--- src/rtl/l1_arbiter.sv ---
// Round-robin arbiter between the I and D L1 caches in front of a single pmem port.
// One transaction in flight; the returned line is buffered per port and acked with a 1-cycle pulse.
module l1_arbiter #(
    parameter int unsigned ADDR_WIDTH  = 16,
    parameter int unsigned LINE_WIDTH  = 128,
    parameter int unsigned OFFSET_BITS = 4
) (
    input  logic                  clk,
    input  logic                  reset_n,

    input  logic                  i_arb_read,
    input  logic [ADDR_WIDTH-1:0] i_arb_address,
    output logic [LINE_WIDTH-1:0] i_arb_rdata,
    output logic                  i_arb_resp,

    input  logic                  d_arb_read,
    input  logic                  d_arb_write,
    input  logic [ADDR_WIDTH-1:0] d_arb_address,
    input  logic [LINE_WIDTH-1:0] d_arb_wdata,
    output logic [LINE_WIDTH-1:0] d_arb_rdata,
    output logic                  d_arb_resp,

    output logic                  pmem_read,
    output logic                  pmem_write,
    output logic [ADDR_WIDTH-1:0] pmem_address,
    output logic [LINE_WIDTH-1:0] pmem_wdata,
    input  logic [LINE_WIDTH-1:0] pmem_rdata,
    input  logic                  pmem_resp
);

    typedef enum logic [2:0] {
        StIdle,
        StMemI,
        StMemD,
        StRespI,
        StRespD
    } state_e;

    localparam logic [ADDR_WIDTH-1:0] AlignMask = {ADDR_WIDTH{1'b1}} << OFFSET_BITS;

    state_e                state_q, state_d;
    logic                  last_grant_q, last_grant_d;  // 0: I, 1: D
    logic                  pmem_read_q, pmem_read_d;
    logic                  pmem_write_q, pmem_write_d;
    logic [ADDR_WIDTH-1:0] pmem_address_q, pmem_address_d;
    logic [LINE_WIDTH-1:0] pmem_wdata_q, pmem_wdata_d;
    logic [LINE_WIDTH-1:0] i_rdata_q, i_rdata_d;
    logic [LINE_WIDTH-1:0] d_rdata_q, d_rdata_d;
    logic                  i_resp_q, i_resp_d;
    logic                  d_resp_q, d_resp_d;

    logic pend_i;
    logic pend_d;
    logic sel_i;
    logic sel_d;

    // On contention, D wins unless it was the last port served.
    assign pend_i = i_arb_read;
    assign pend_d = d_arb_read | d_arb_write;
    assign sel_d  = pend_d & (~pend_i | ~last_grant_q);
    assign sel_i  = pend_i & ~sel_d;

    always_comb begin
        state_d        = state_q;
        last_grant_d   = last_grant_q;
        pmem_read_d    = pmem_read_q;
        pmem_write_d   = pmem_write_q;
        pmem_address_d = pmem_address_q;
        pmem_wdata_d   = pmem_wdata_q;
        i_rdata_d      = i_rdata_q;
        d_rdata_d      = d_rdata_q;
        i_resp_d       = 1'b0;
        d_resp_d       = 1'b0;

        case (state_q)
            StIdle: begin
                if (sel_d) begin
                    state_d        = StMemD;
                    last_grant_d   = 1'b1;
                    pmem_address_d = d_arb_address & AlignMask;
                    pmem_wdata_d   = d_arb_wdata;
                    // read+write together is resolved as a write-back
                    pmem_write_d   = d_arb_write;
                    pmem_read_d    = ~d_arb_write;
                end else if (sel_i) begin
                    state_d        = StMemI;
                    last_grant_d   = 1'b0;
                    pmem_address_d = i_arb_address & AlignMask;
                    pmem_wdata_d   = d_arb_wdata;
                    pmem_write_d   = 1'b0;
                    pmem_read_d    = 1'b1;
                end
            end

            StMemI: begin
                if (pmem_resp) begin
                    state_d      = StRespI;
                    pmem_read_d  = 1'b0;
                    pmem_write_d = 1'b0;
                    i_rdata_d    = pmem_rdata;
                    i_resp_d     = 1'b1;
                end
            end

            StMemD: begin
                if (pmem_resp) begin
                    state_d      = StRespD;
                    pmem_read_d  = 1'b0;
                    pmem_write_d = 1'b0;
                    if (pmem_read_q) begin
                        d_rdata_d = pmem_rdata;
                    end
                    d_resp_d     = 1'b1;
                end
            end

            StRespI: state_d = StIdle;

            StRespD: state_d = StIdle;

            default: begin
                state_d      = StIdle;
                pmem_read_d  = 1'b0;
                pmem_write_d = 1'b0;
            end
        endcase
    end

    always_ff @(posedge clk or negedge reset_n) begin
        if (!reset_n) begin
            state_q        <= StIdle;
            last_grant_q   <= 1'b0;
            pmem_read_q    <= 1'b0;
            pmem_write_q   <= 1'b0;
            pmem_address_q <= '0;
            pmem_wdata_q   <= '0;
            i_rdata_q      <= '0;
            d_rdata_q      <= '0;
            i_resp_q       <= 1'b0;
            d_resp_q       <= 1'b0;
        end else begin
            state_q        <= state_d;
            last_grant_q   <= last_grant_d;
            pmem_read_q    <= pmem_read_d;
            pmem_write_q   <= pmem_write_d;
            pmem_address_q <= pmem_address_d;
            pmem_wdata_q   <= pmem_wdata_d;
            i_rdata_q      <= i_rdata_d;
            d_rdata_q      <= d_rdata_d;
            i_resp_q       <= i_resp_d;
            d_resp_q       <= d_resp_d;
        end
    end

    assign pmem_read    = pmem_read_q;
    assign pmem_write   = pmem_write_q;
    assign pmem_address = pmem_address_q;
    assign pmem_wdata   = pmem_wdata_q;
    assign i_arb_rdata  = i_rdata_q;
    assign d_arb_rdata  = d_rdata_q;
    assign i_arb_resp   = i_resp_q;
    assign d_arb_resp   = d_resp_q;

endmodule

--- config.mk ---
export PLATFORM = ihp-sg13g2
export DESIGN_NAME = l1_arbiter
export DESIGN_NICKNAME = d
export VERILOG_FILES = /design/src/rtl/l1_arbiter.sv
export SDC_FILE = /design/constraint.sdc
export NUM_CORES = 1
export LEC_CHECK = 0
export BUFFER_PORTS_ARGS = -buffer_cell sg13g2_buf_2
export CORE_ASPECT_RATIO = 0.8
export CORE_MARGIN = 20
export CORE_UTILIZATION = 40
export DETAILED_ROUTE_END_ITERATION = 16
export PLACE_DENSITY_LB_ADDON = 0.15
export SYNTH_ARGS = -nofsm -noshare
export SYNTH_HDL_FRONTEND = slang
export SYNTH_SLANG_ARGS = --single-unit
--- constraint.sdc ---
create_clock -name clk -period 1.32 [get_ports clk]
set_input_delay 0.132 -clock clk [delete_from_list [all_inputs] [get_ports clk]]
set_output_delay 0.132 -clock clk [all_outputs]
set_load 0.005 [all_outputs]
== Yosys cells after proc, flatten, opt, wreduce, memory -nomap -nowiden ==
Index checks and enable logic that the tools add are counted.

* Flip-flop bits (word level): 408
* Latch bits: 0
* RAM bits: 0
* Bits in read-only memories: 0
* Input port bits: 294
* Logic and storage cells: 56
* Memories: 0

* Add/subtract/negate cells: 0
* Multiply operators: 0
* Div/mod/pow operators: 0
* Magnitude comparators: 0
* Eq/ne operators: 8
* Shift-type cells: 0
* Multiplexer cells: 20
* Bitwise operators: 9
* Reductions and logical operators: 9

{| class="wikitable"
|+ Operator list
! operator !! count
|-
| $mux 128 || 2
|-
| $mux 16 || 2
|-
| $mux 3 || 4
|-
| $mux 1 || 9
|-
| $pmux 3 s3 || 1
|-
| $reduce_and 3->1 || 3
|-
| $eq 3x2->1 const B || 2
|-
| $pmux 1 s3 || 2
|-
| $not 1->1 || 5
|-
| $ne 2x2->1 const B || 2
|-
| $reduce_and 2->1 || 2
|-
| $reduce_or 2->1 || 2
|-
| $eq 3x1->1 const B || 1
|-
| $eq 3x3->1 const B || 1
|-
| $logic_not 3->1 || 1
|-
| $ne 3x3->1 const B || 1
|-
| $and 1x1->1 || 2
|-
| $ne 2x1->1 const B || 1
|-
| $or 1x1->1 || 2
|-
| $reduce_bool 2->1 || 1
|}

== Longest topological paths before layout ==
Gate-level depths: netlist of run 1.

* Depth in word-level cells: 8
* Gate-level depth with buffers: 7
* Depth with buffers taken out: 4

== Least setup slack after synthesis of run 1 ==
No wires, ideal clock.

* Kind: register -> register
* From: register state_q[2]
* To: register pmem_wdata_q[10], in the netlist pmem_wdata[10]
* Library setup time: 122 ps
* Arrival: 907 ps
* Slack: 291 ps
* Stages on the path, launching flop included: 8
* Path buffers: 4
* Cells stage by stage: dfrbpq_1 -> buf_4 -> nor3_2 -> and2_1 -> buf_4 -> buf_16 -> buf_8 -> mux2_1

* Word-level cells in the longest chain between the ends: 2

{| class="wikitable"
|+ Ends and longest elaborated chain
! what !! line !! text
|-
| start: declaration || 41 || <nowiki>state_e state_q, state_d;</nowiki>
|-
| start signal: assignment || 131 || <nowiki>state_q <= StIdle;</nowiki>
|-
| start signal: assignment || 142 || <nowiki>state_q <= state_d;</nowiki>
|-
| $logic_not 3->1 || 75 || <nowiki>case (state_q)</nowiki>
|-
| $reduce_and 2->1 (no line) || -- ||
|-
| end signal: assignment || 147 || <nowiki>pmem_wdata_q <= pmem_wdata_d;</nowiki>
|-
| end: declaration || 46 || <nowiki>logic [LINE_WIDTH-1:0] pmem_wdata_q, pmem_wdata_d;</nowiki>
|}

Every way passes these cells.
A chain may end at the register's enable or synchronous reset.

== Worst setup path after layout of run 1 ==
* From: register state_q[0]
* To: register d_rdata_q[118], in the netlist d_arb_rdata[118]

* Word-level cells in the longest chain between the ends: 2

{| class="wikitable"
|+ Ends and longest elaborated chain
! what !! line !! text
|-
| $eq 3x2->1 || 75 ||
|-
| $reduce_and 3->1 (no line) || -- ||
|-
| end signal: assignment || 149 || <nowiki>d_rdata_q <= d_rdata_d;</nowiki>
|-
| end: declaration || 48 || <nowiki>logic [LINE_WIDTH-1:0] d_rdata_q, d_rdata_d;</nowiki>
|}

Every way passes these cells.

==> flow_metrics.tcl, run 1 <==
set metrics [dict create \
    worst_pin_slew_ns 0.288 \
    htreeDepth 3 \
    pwr-share-clk_pct 20.9 \
    cp.depth 7 \
    skew_ns 0.00946 \
    synth_area_um2 28700 \
    wl_metal4_um 688 \
    place_ws_ns -0.0383 \
    fillCellCount 3458 \
    yosys_warnings 1 \
    startpoint_type "register" \
    worst_slack_ns 0.0746 \
    drt-total-wl_um 75700 \
    path_class "register to register" \
    cpPeakStageDelay_ns 0.23 \
    drtAntennaViolNets 0 \
    die_h_um 280 \
    grt-ovfl-total 0 \
    layout_min_cycle_time_ns 1.25 \
    cts_tree "done" \
    synth_top_area_share_pct 68.9 \
    gp_congestion 0.660 \
    relSlewSlack_pct 88.5 \
    cts_made_buffers 60 \
    synth_seq_cells 404 \
    power.density_nw_per_um2 1290 \
    port_buffers 685 \
    dp_hpwl_um 61400 \
    dr.pass1.iters 4 \
    post_drt_wl_per_cell_um 40.3 \
    synth_area_per_cell_um2 31.8 \
    required_ns 1.48 \
    fmax_mhz 803 \
    setup_tns_ns 0 \
    drv_slew 0 \
    num_tap_cells 0 \
    max-vdd-ir-drop_mv 19.3 \
    swShare_pct 21.3 \
    dr_wl_metal3_um 35900 \
    core_area_um2 70100 \
    pwr-share-comb_pct 26.6 \
    whs_ns 0.0424 \
    insertion_delay_ns 0.29 \
    path_clk_slew_ns 0.03 \
    path_delay_family "simple AND/OR/NAND/NOR gates" \
    drc 0 \
    area_growth_pct 39.6 \
    synthTopCellsByArea "dfrbpq_1 (69%), mux2_1 (26%), buf_16 (1.9%)" \
    drt_iter0_drc 417 \
    p_leak_nw 2250 \
    initial_core_util_pct 41.0 \
    placementRows 62 \
    track_usage_pct 10.1 \
    vias 10800 \
    clock_path_buffers 3 \
    synth_area_leader_cell "dfrbpq_1" \
    grt_max_degree 9 \
    antenna_cells 0 \
    ios 698 \
    crit_path_end_kind "register" \
    grt_pass1_vias 12100 \
    reg2reg_depth 7 \
    nets 2169 \
    cp_max_fo 8 \
    wl_metal2_um 39100 \
    vias_per_cell 5.77 \
    worst-path-buf-inv 3 \
    p_sw_mw 11.0 \
    hp-class "input port to register" \
    drv_fanout 0 \
    dieArea_um2 94900 \
    antenna_found_initial 0 \
    status "completed" \
    worstPathCellList "nand2b_2 > nor3_2 > nand2_2 > buf_8 > buf_4 > buf_2 > mux2_1" \
    intPower_mw 40.6 \
    crit_arrival_ns 1.41 \
    grt_setup_unrepaired "false" \
    cap_violations 0 \
    grt_pass1_wl_um 105000 \
    holdPathStages 2 \
    setup_viol 0 \
    worst_path_max_delay_cell "dfrbpq_1" \
    clock-sinks 404 \
    finalHoldViolCount 0 \
    drive_gt1_share_pct 44.5 \
    synthCells 903 \
    synth_cell_types 24 \
    period_share_pct 94.4 \
    seq_area_frac_synth_pct 68.9 \
    seq_power_share_pct 52.6 \
    cts-root-buf "buf_16" \
    dieWidth_um 340 \
]
-- worst register-to-register path, stage delays in order (launching register included) --
cell,delay (ns)
dfrbpq_1,0.23
nand2b_2,0.15
nor3_2,0.11
nand2_2,0.11
buf_8,0.11
buf_4,0.11
buf_2,0.15
mux2_1,0.16
-- per-stage QoR --
stage	total power, mW	util (%)	std cells	instance area, um2
floorplan	33.5	-	906	28700
global placement	40.6	50.6	1713	35500
detailed placement	40.8	50.7	1715	35500
CTS	51.8	56.8	1862	39800
global route	53.6	57.2	1879	40100
finish	51.6	57.2	1879	40100
-- what timing repair did --
| item | 4_1_cts | 5_1_grt |
|---|---|---|
| hold buffers | 81 | 15 |
| cloned | 0 | 0 |
| setup buffers | 0 | 2 |
| pin swaps | 0 | 1 |
| setup endpoints to repair | 13 | 22 |
| gates resized for setup | 1 | 5 |
| hold endpoints to repair | 84 | 16 |
-- final timing paths --
kind	from	endpoint	slack [ns]
max	state_q[0]	d_arb_rdata[118]	0.07
min	d_arb_wdata[35]	pmem_wdata[35]	0.04
max reg2reg	state_q[0]	d_arb_rdata[118]	0.07
min reg2reg	d_arb_rdata[95]	d_arb_rdata[95]	0.31
max in group asynchronous	reset_n	i_arb_rdata[38]	0.63
min in group asynchronous	reset_n	i_arb_rdata[98]	0.26
-- state kept, by name, indices dropped and copies added (netlist names), 3 cells and up --
register and count:
d_arb_rdata 128, i_arb_rdata 128, pmem_wdata 128, pmem_address 12, state_q 3
-- cell families (layout without fill, tap and decap cells) --
group                  Yosys count  count (layout)  synth area share [%]
and+or+nand+nor                 27              27                 0.929
buffers and inverters           57            1030                  4.06
AOI/OAI and AO/OA                6               6                 0.246
muxes                          408             408                  25.8
DFF                            404             404                  68.9
other                            1               4                0.0253
-- cells in the final DEF, fill, tap and decap left out --
cell type / instances
buf_4: 15
tielo: 4
nand2_1: 5
buf_1: 100
nor2_1: 3
and2_1: 2
buf_2: 733
o21ai_1: 1
dfrbpq_1: 404
mux2_1: 408
nand2_2: 1
or3_1: 1
buf_16: 65
nor3_1: 2
a22oi_1: 3
dlygate4sd3_1: 96
nand2b_1: 2
inv_1: 4
and2_2: 1
a221oi_1: 2
nor4_1: 2
or2_1: 1
nor2b_1: 3
buf_8: 16
inv_4: 1
nand2b_2: 1
nor3_2: 3
-- power by group through the flow --
| stage | registers, mW | logic, mW | clock network, mW |
|---|---|---|---|
| 4_1_cts | 27.2 | 13.8 | 10.9 |
| 3_5_place_dp | 27.2 | 13.6 | 0 |
| 2_1_floorplan | 26.9 | 6.68 | 0 |
| 3_3_place_gp | 27.1 | 13.5 | 0 |
| 5_1_grt | 27.6 | 14.7 | 11.3 |
| 6_report | 27.1 | 13.7 | 10.8 |
-- layer usage --
layer | track usage [%] | share of wire (%) | vias up
Metal1 | - | - | 5500
Metal2 | 23.4 | 52 | 5242
Metal3 | 17.3 | 47 | 94
Metal4 | 0.0545 | 0.91 | 0
Metal5 | 0 | 0 | -
-- layout make-up --
cell class | instances | area [um2] | area share, %
clock buffer | 65 | 2950 | 7.36
clock inverter | 1 | 10.9 | 0.0272
inverter | 4 | 21.8 | 0.0543
multi-input combinational | 441 | 7740 | 19.3
sequential | 404 | 19800 | 49.4
tie | 4 | 29.0 | 0.0724
timing repair buffer | 960 | 9540 | 23.8
-- Yosys cell counts --
master / n
mux2_1: 408
dfrbpq_1: 404
buf_2: 14
buf_8: 13
buf_16: 12
buf_4: 9
buf_1: 5
nand2_1: 5
inv_1: 4
a22oi_1: 3
and2_1: 3
nor2_1: 3
nor2b_1: 3
nor3_2: 3
a221oi_1: 2
nand2b_1: 2
nor3_1: 2
nor4_1: 2
nand2_2: 1
nand2b_2: 1
o21ai_1: 1
or2_1: 1
or3_1: 1
tielo: 1
Power figures use the tool's default switching activity.
==> run 2: changes to the inputs <==
Settings changed: ABC_AREA set to 1.
Clock period 1.32 ns to 1.4 ns, I/O delays scaled along.
==> flow_metrics.tcl, run 2 <==
set metrics [dict create \
    status "completed" \
    setup_viol 0 \
    dr.pass1.iters 5 \
    wl_metal2_um 42600 \
    dr_wl_metal3_um 33800 \
    grt_setup_unrepaired "false" \
    cp_max_fo 8 \
    grt-busiest-layer "Metal2" \
    die_h_um 284 \
    seq_area_frac_synth_pct 66.3 \
    dieArea_um2 98200 \
    track_usage_pct 9.88 \
    initial_core_util_pct 41.1 \
    cpPeakStageDelay_ns 0.25 \
    htreeDepth 3 \
    p_leak_nw 2320 \
    vias_per_cell 5.56 \
    global_route.usage.metal3_pct 15.7 \
    mostFrequentLayoutCells "buf_2 (728), dfrbpq_1 (404), buf_1 (151), inv_1 (146), a21oi_1 (143)" \
    layout.cells.most_common "buf_2" \
    synth_commonest_cells "dfrbpq_1 (404), inv_1 (146), a21oi_1 (143)" \
    path_clk_slew_ns 0.02 \
    grt_pass1_vias 13900 \
    drive_gt1_share_pct 36.2 \
    grt_pass1_wl_um 109000 \
    finalHoldViolCount 0 \
    synth_seq_cells 404 \
    crit_path_end_kind "register" \
    crit_arrival_ns 1.45 \
    core_area_um2 72600 \
    vias 13200 \
    synth_area_um2 29900 \
    synth_area_per_cell_um2 22.1 \
    clock-sinks 404 \
    synth_comb_area_leader "buffers and inverters" \
    drc 0 \
    fin_cells 2370 \
    cts-root-buf "buf_16" \
    grt_max_degree 9 \
    yosys_warnings 1 \
    gr-usage-metal2_pct 24.3 \
    synth_area_leader_cell "dfrbpq_1" \
    drv_slew 0 \
    synth_compound_area_share_pct 8.70 \
    drtAntennaViolNets 0 \
    place_inst 2186 \
    worst_path_max_delay_cell "dfrbpq_1" \
    clock_path_buffers 3 \
    antenna_found_initial 0 \
    dp_hpwl_um 64600 \
    drv_fanout 0 \
    path_delay_family "buffers and inverters" \
    path_class "register to register" \
    synthXorXnorAreaFrac_pct 0 \
    dieWidth_um 345 \
    synth_flop_cell "dfrbpq_1" \
    max-vdd-ir-drop_mv 15.3 \
    gr-usage-metal4_pct 0.266 \
    required_ns 1.56 \
    synthCells 1349 \
    drt-total-wl_um 78200 \
    layout_min_cycle_time_ns 1.29 \
    placementRows 63 \
    synthTopCellsByArea "dfrbpq_1 (66%), mux2_1 (7.8%), a21oi_1 (4.3%)" \
    hp-class "input port to register" \
    startpoint_type "register" \
    yosys.area_share.simple_pct 7.73 \
    relSlewSlack_pct 90.4 \
    num_tap_cells 0 \
    port_buffers 685 \
    fmax_mhz 774 \
    post_drt_wl_per_cell_um 33.0 \
    worstPathCellList "nor3_2 > nand2_1 > buf_8 > buf_8 > buf_1 > buf_1 > mux2_1" \
    synth_most_common_cell "dfrbpq_1" \
    synth_top_area_share_pct 66.3 \
    cts_made_buffers 60 \
    antenna_cells 0 \
    nets 2660 \
    worst_pin_slew_ns 0.241 \
    power.density_nw_per_um2 1150 \
    wl_metal4_um 1870 \
    area_growth_pct 37.9 \
    grt-ovfl-total 0 \
    ios 698 \
    period_share_pct 92.2 \
    skew_ns 0.00715 \
    cap_violations 0 \
    insertion_delay_ns 0.28 \
    drt_iter0_drc 605 \
    synthMuxAreaShare_pct 7.78 \
    cts_tree "done" \
    worst-path-buf-inv 4 \
    whs_ns 0.0434 \
    gp_congestion 0.595 \
    post-route-util_pct 56.7 \
    synth_cell_types 23 \
]
## run 2: logic make-up (layout without fill, tap and decap cells)
| kind of cell | Yosys count | count (layout) |
|---|---|---|
| buffers and inverters | 229 | 1247 |
| DFF | 404 | 404 |
| and+or+nand+nor | 303 | 303 |
| other | 1 | 4 |
| AOI/OAI and AO/OA | 284 | 284 |
| muxes | 128 | 128 |
## run 2: path summary, 6_finish.rpt
| path | from | end | slack (ns) | depth (start not counted) |
|---|---|---|---|---|
| setup reg to reg | state_q[0] | pmem_wdata[69] | 0.11 | 7 |
| setup / recovery | state_q[0] | pmem_wdata[69] | 0.11 | 7 |
| hold reg to reg | d_arb_rdata[77] | d_arb_rdata[77] | 0.28 | 2 |
| hold / removal | pmem_rdata[12] | i_arb_rdata[12] | 0.04 | 3 |
| max in group asynchronous | reset_n | i_arb_rdata[79] | 0.68 | 4 |
| min in group asynchronous | reset_n | i_arb_rdata[76] | 0.13 | 1 |
## run 2: final cells by class
class,count,area [um2]
Inverter,148,824
Clock buffer,65,2950
Timing Repair Buffer,1033,10300
Sequential cell,404,19800
Clock inverter,1,10.9
Multi-Input combinational cell,715,7230
Fill cell,3768,31400
Tie cell,4,29.0
## run 2: through the flow
stage | TNS, ns | worst slack (ns) | power (mW) | instance area (um2)
6_report | 0 | 0.109 | 47.4 | 41200
5_1_grt | 0 | 0.0136 | 49.5 | 41200
4_1_cts | 0 | 0.0478 | 47.5 | 40400
3_5_place_dp | -0.537 | -0.125 | 37.2 | 36300
3_3_place_gp | 0 | 0.0427 | 37.0 | 36300
2_1_floorplan | 0 | 0.419 | 30.6 | 29900
## run 2: metal layers
metal   part of all wire (%)  up-vias
Metal1                     -     6747
Metal2                    54     6256
Metal3                    43      182
Metal4                   2.4        0
Metal5                     0        -
## run 2: power breakdown
group	total [mW]	switching, mW	internal, mW
sequential	25.4	2.03	23.3
clock	10.1	3.39	6.75
combinational	11.9	5.43	6.45
total	47.4	10.8	36.5
## run 2: worst min-delay path, stage by stage
cell     delay (ns)
buf_2          0.06
inv_1          0.04
a21oi_1        0.05
## run 2: repair_timing
action,CTS,global route
setup buffers,1,0
setup endpoints to repair,14,34
hold buffers,69,48
gates resized for setup,1,3
hold endpoints to repair,71,49
pin swaps,1,0
==> run 3: changes to the inputs <==
Settings changed: CORE_ASPECT_RATIO 0.8 to not set.
==> flow_metrics.tcl, run 3 (synthesis results as in run 2) <==
set metrics [dict create \
    clock_path_buffers 3 \
    worst-path-buf-inv 4 \
    vias 14000 \
    cts_made_buffers 60 \
    swShare_pct 23.2 \
    pwr-share-clk_pct 20.3 \
    setup_tns_ns 0 \
    period_share_pct 89.0 \
    gp_congestion 0.611 \
    drive_gt1_share_pct 33.5 \
    path_class "register to register" \
    pwr-share-comb_pct 25.9 \
    holdPathStages 3 \
    dr_wl_metal3_um 34600 \
    wl_metal2_um 45800 \
    max-vdd-ir-drop_mv 28.7 \
    worst_pin_slew_ns 0.248 \
    grt_max_degree 9 \
    holdPathEnd "i_arb_rdata[126]" \
    reg2reg_depth 8 \
    drv_fanout 0 \
    dr.pass1.iters 4 \
    dp_hpwl_um 64100 \
    crit_arrival_ns 1.47 \
    worst_path_max_delay_cell "dfrbpq_1" \
    fmax_mhz 802 \
    fin_area_um2 43400 \
    cts_tree "done" \
    ios 698 \
    die_h_um 313 \
    place_ws_ns 0.0824 \
    worst_slack_ns 0.154 \
    grt_setup_unrepaired "false" \
    core_area_um2 73200 \
    finalHoldViolCount 0 \
    fillCellCount 3604 \
    layout.cells.most_common "buf_2" \
    path_delay_family "buffers and inverters" \
    power.density_nw_per_um2 1090 \
    antenna_cells 0 \
    layout_min_cycle_time_ns 1.25 \
    drc 0 \
    crit_path_end_kind "register" \
    post_drt_wl_per_cell_um 32.9 \
    drv_slew 0 \
    startpoint_type "register" \
    post-cts-setup-buffers 0 \
    relSlewSlack_pct 90.1 \
    regToRegSetupSlack_ns 0.15 \
    cpPeakStageDelay_ns 0.23 \
    drt_iter0_drc 667 \
    hp-start "pmem_rdata[126]" \
    port_buffers 685 \
    post-route-util_pct 59.3 \
    nets 2806 \
    drt-total-wl_um 82700 \
    dieWidth_um 313 \
    intPower_mw 36.2 \
    timing.rr.start "state_q[1]" \
    antenna_found_initial 0 \
    required_ns 1.62 \
    path_clk_slew_ns 0.03 \
    cap_violations 0 \
    hp-class "input port to register" \
    area_growth_pct 45.4 \
    seq_power_share_pct 53.8 \
    setup_viol 0 \
    placementRows 71 \
    dieArea_um2 98100 \
    worstReg2RegEnd "d_arb_rdata[17]" \
    grt-ovfl-total 0 \
    mostFrequentLayoutCells "buf_2 (720), dfrbpq_1 (403), dlygate4sd3_1 (278), buf_1 (150), inv_1 (146)" \
    htreeDepth 3 \
    clock-sinks 404 \
    p_sw_mw 10.9 \
    initial_core_util_pct 40.8 \
    critPathMostFrequentCell "buf_4" \
    insertion_delay_ns 0.35 \
    grt_pass1_vias 14600 \
    dpl_cell_area_um2 36100 \
    cts-root-buf "buf_8" \
    vias_per_cell 5.56 \
    skew_ns 0.00610 \
    drtAntennaViolNets 0 \
    cp_max_fo 8 \
    grt_pass1_wl_um 118000 \
    worstPathCellList "nand3_1 > nor2_2 > nand2_2 > buf_4 > buf_4 > buf_4 > buf_1 > o21ai_1" \
    status "completed" \
    p_leak_nw 2270 \
    track_usage_pct 10.7 \
    num_tap_cells 0 \
    wl_metal4_um 2350 \
]
==> run 3: final cells by class <==
cell class	count	area [um2]	share of cell area, %
clock buffer	65	2750	6.34
timing repair buffer	1179	12800	29.4
clock inverter	1	10.9	0.0251
sequential	404	19800	45.6
tie	4	29.0	0.0669
inverter	148	824	1.90
multi-input combinational	715	7230	16.7
==> run 3: power groups by stage <==
stage | Combinational [mW] | Clock (mW) | Sequential (mW)
2_1_floorplan | 5.47 | 0 | 25.1
3_3_place_gp | 11.6 | 0 | 25.3
3_5_place_dp | 11.7 | 0 | 25.4
4_1_cts | 12.2 | 9.68 | 25.3
5_1_grt | 13.3 | 10.1 | 25.8
6_report | 12.2 | 9.58 | 25.4
==> run 3: worst register-to-register path: stages (launching register included) <==
cell	delay, ns
dfrbpq_1	0.23
nand3_1	0.16
nor2_2	0.09
nand2_2	0.09
buf_4	0.11
buf_4	0.11
buf_4	0.08
buf_1	0.13
o21ai_1	0.10
==> run 3: repair_timing <==
action                                 in CTS  in global routing
hold buffers                              278                  0
endpoints found under the hold margin     393                  0
setup endpoints to repair                   0                 22
gates resized for setup                     0                  2
==> run 3: worst max-delay path by stage <==
stage / start / end / depth (start not counted)
final: state_q[1] / d_arb_rdata[17] / 8
after global routing: state_q[1] / d_arb_rdata[31] / 9
after CTS: state_q[0] / i_arb_rdata[92] / 7
after detailed placement: state_q[0] / i_arb_rdata[92] / 7
after global placement: state_q[0] / i_arb_rdata[79] / 7
after floorplan: state_q[0] / d_arb_rdata[10] / 8
==> run 3: metal layers <==
metal | share of wire, % | GRT usage [%] | vias up
Metal5 | 0 | 0 | -
Metal3 | 42 | 15.9 | 261
Metal2 | 55 | 27.8 | 6674
Metal1 | - | - | 7050
Metal4 | 2.8 | 0.187 | 0
==> run 3: per-stage QoR <==
step	instances	hold WS (ns)	power, mW
floorplan	1352	0.237	30.6
global placement	2166	0.277	36.9
detailed placement	2172	0.279	37.1
CTS	2516	0.00392	47.3
global route	2516	0.0339	49.2
finish	2516	0.0451	47.1
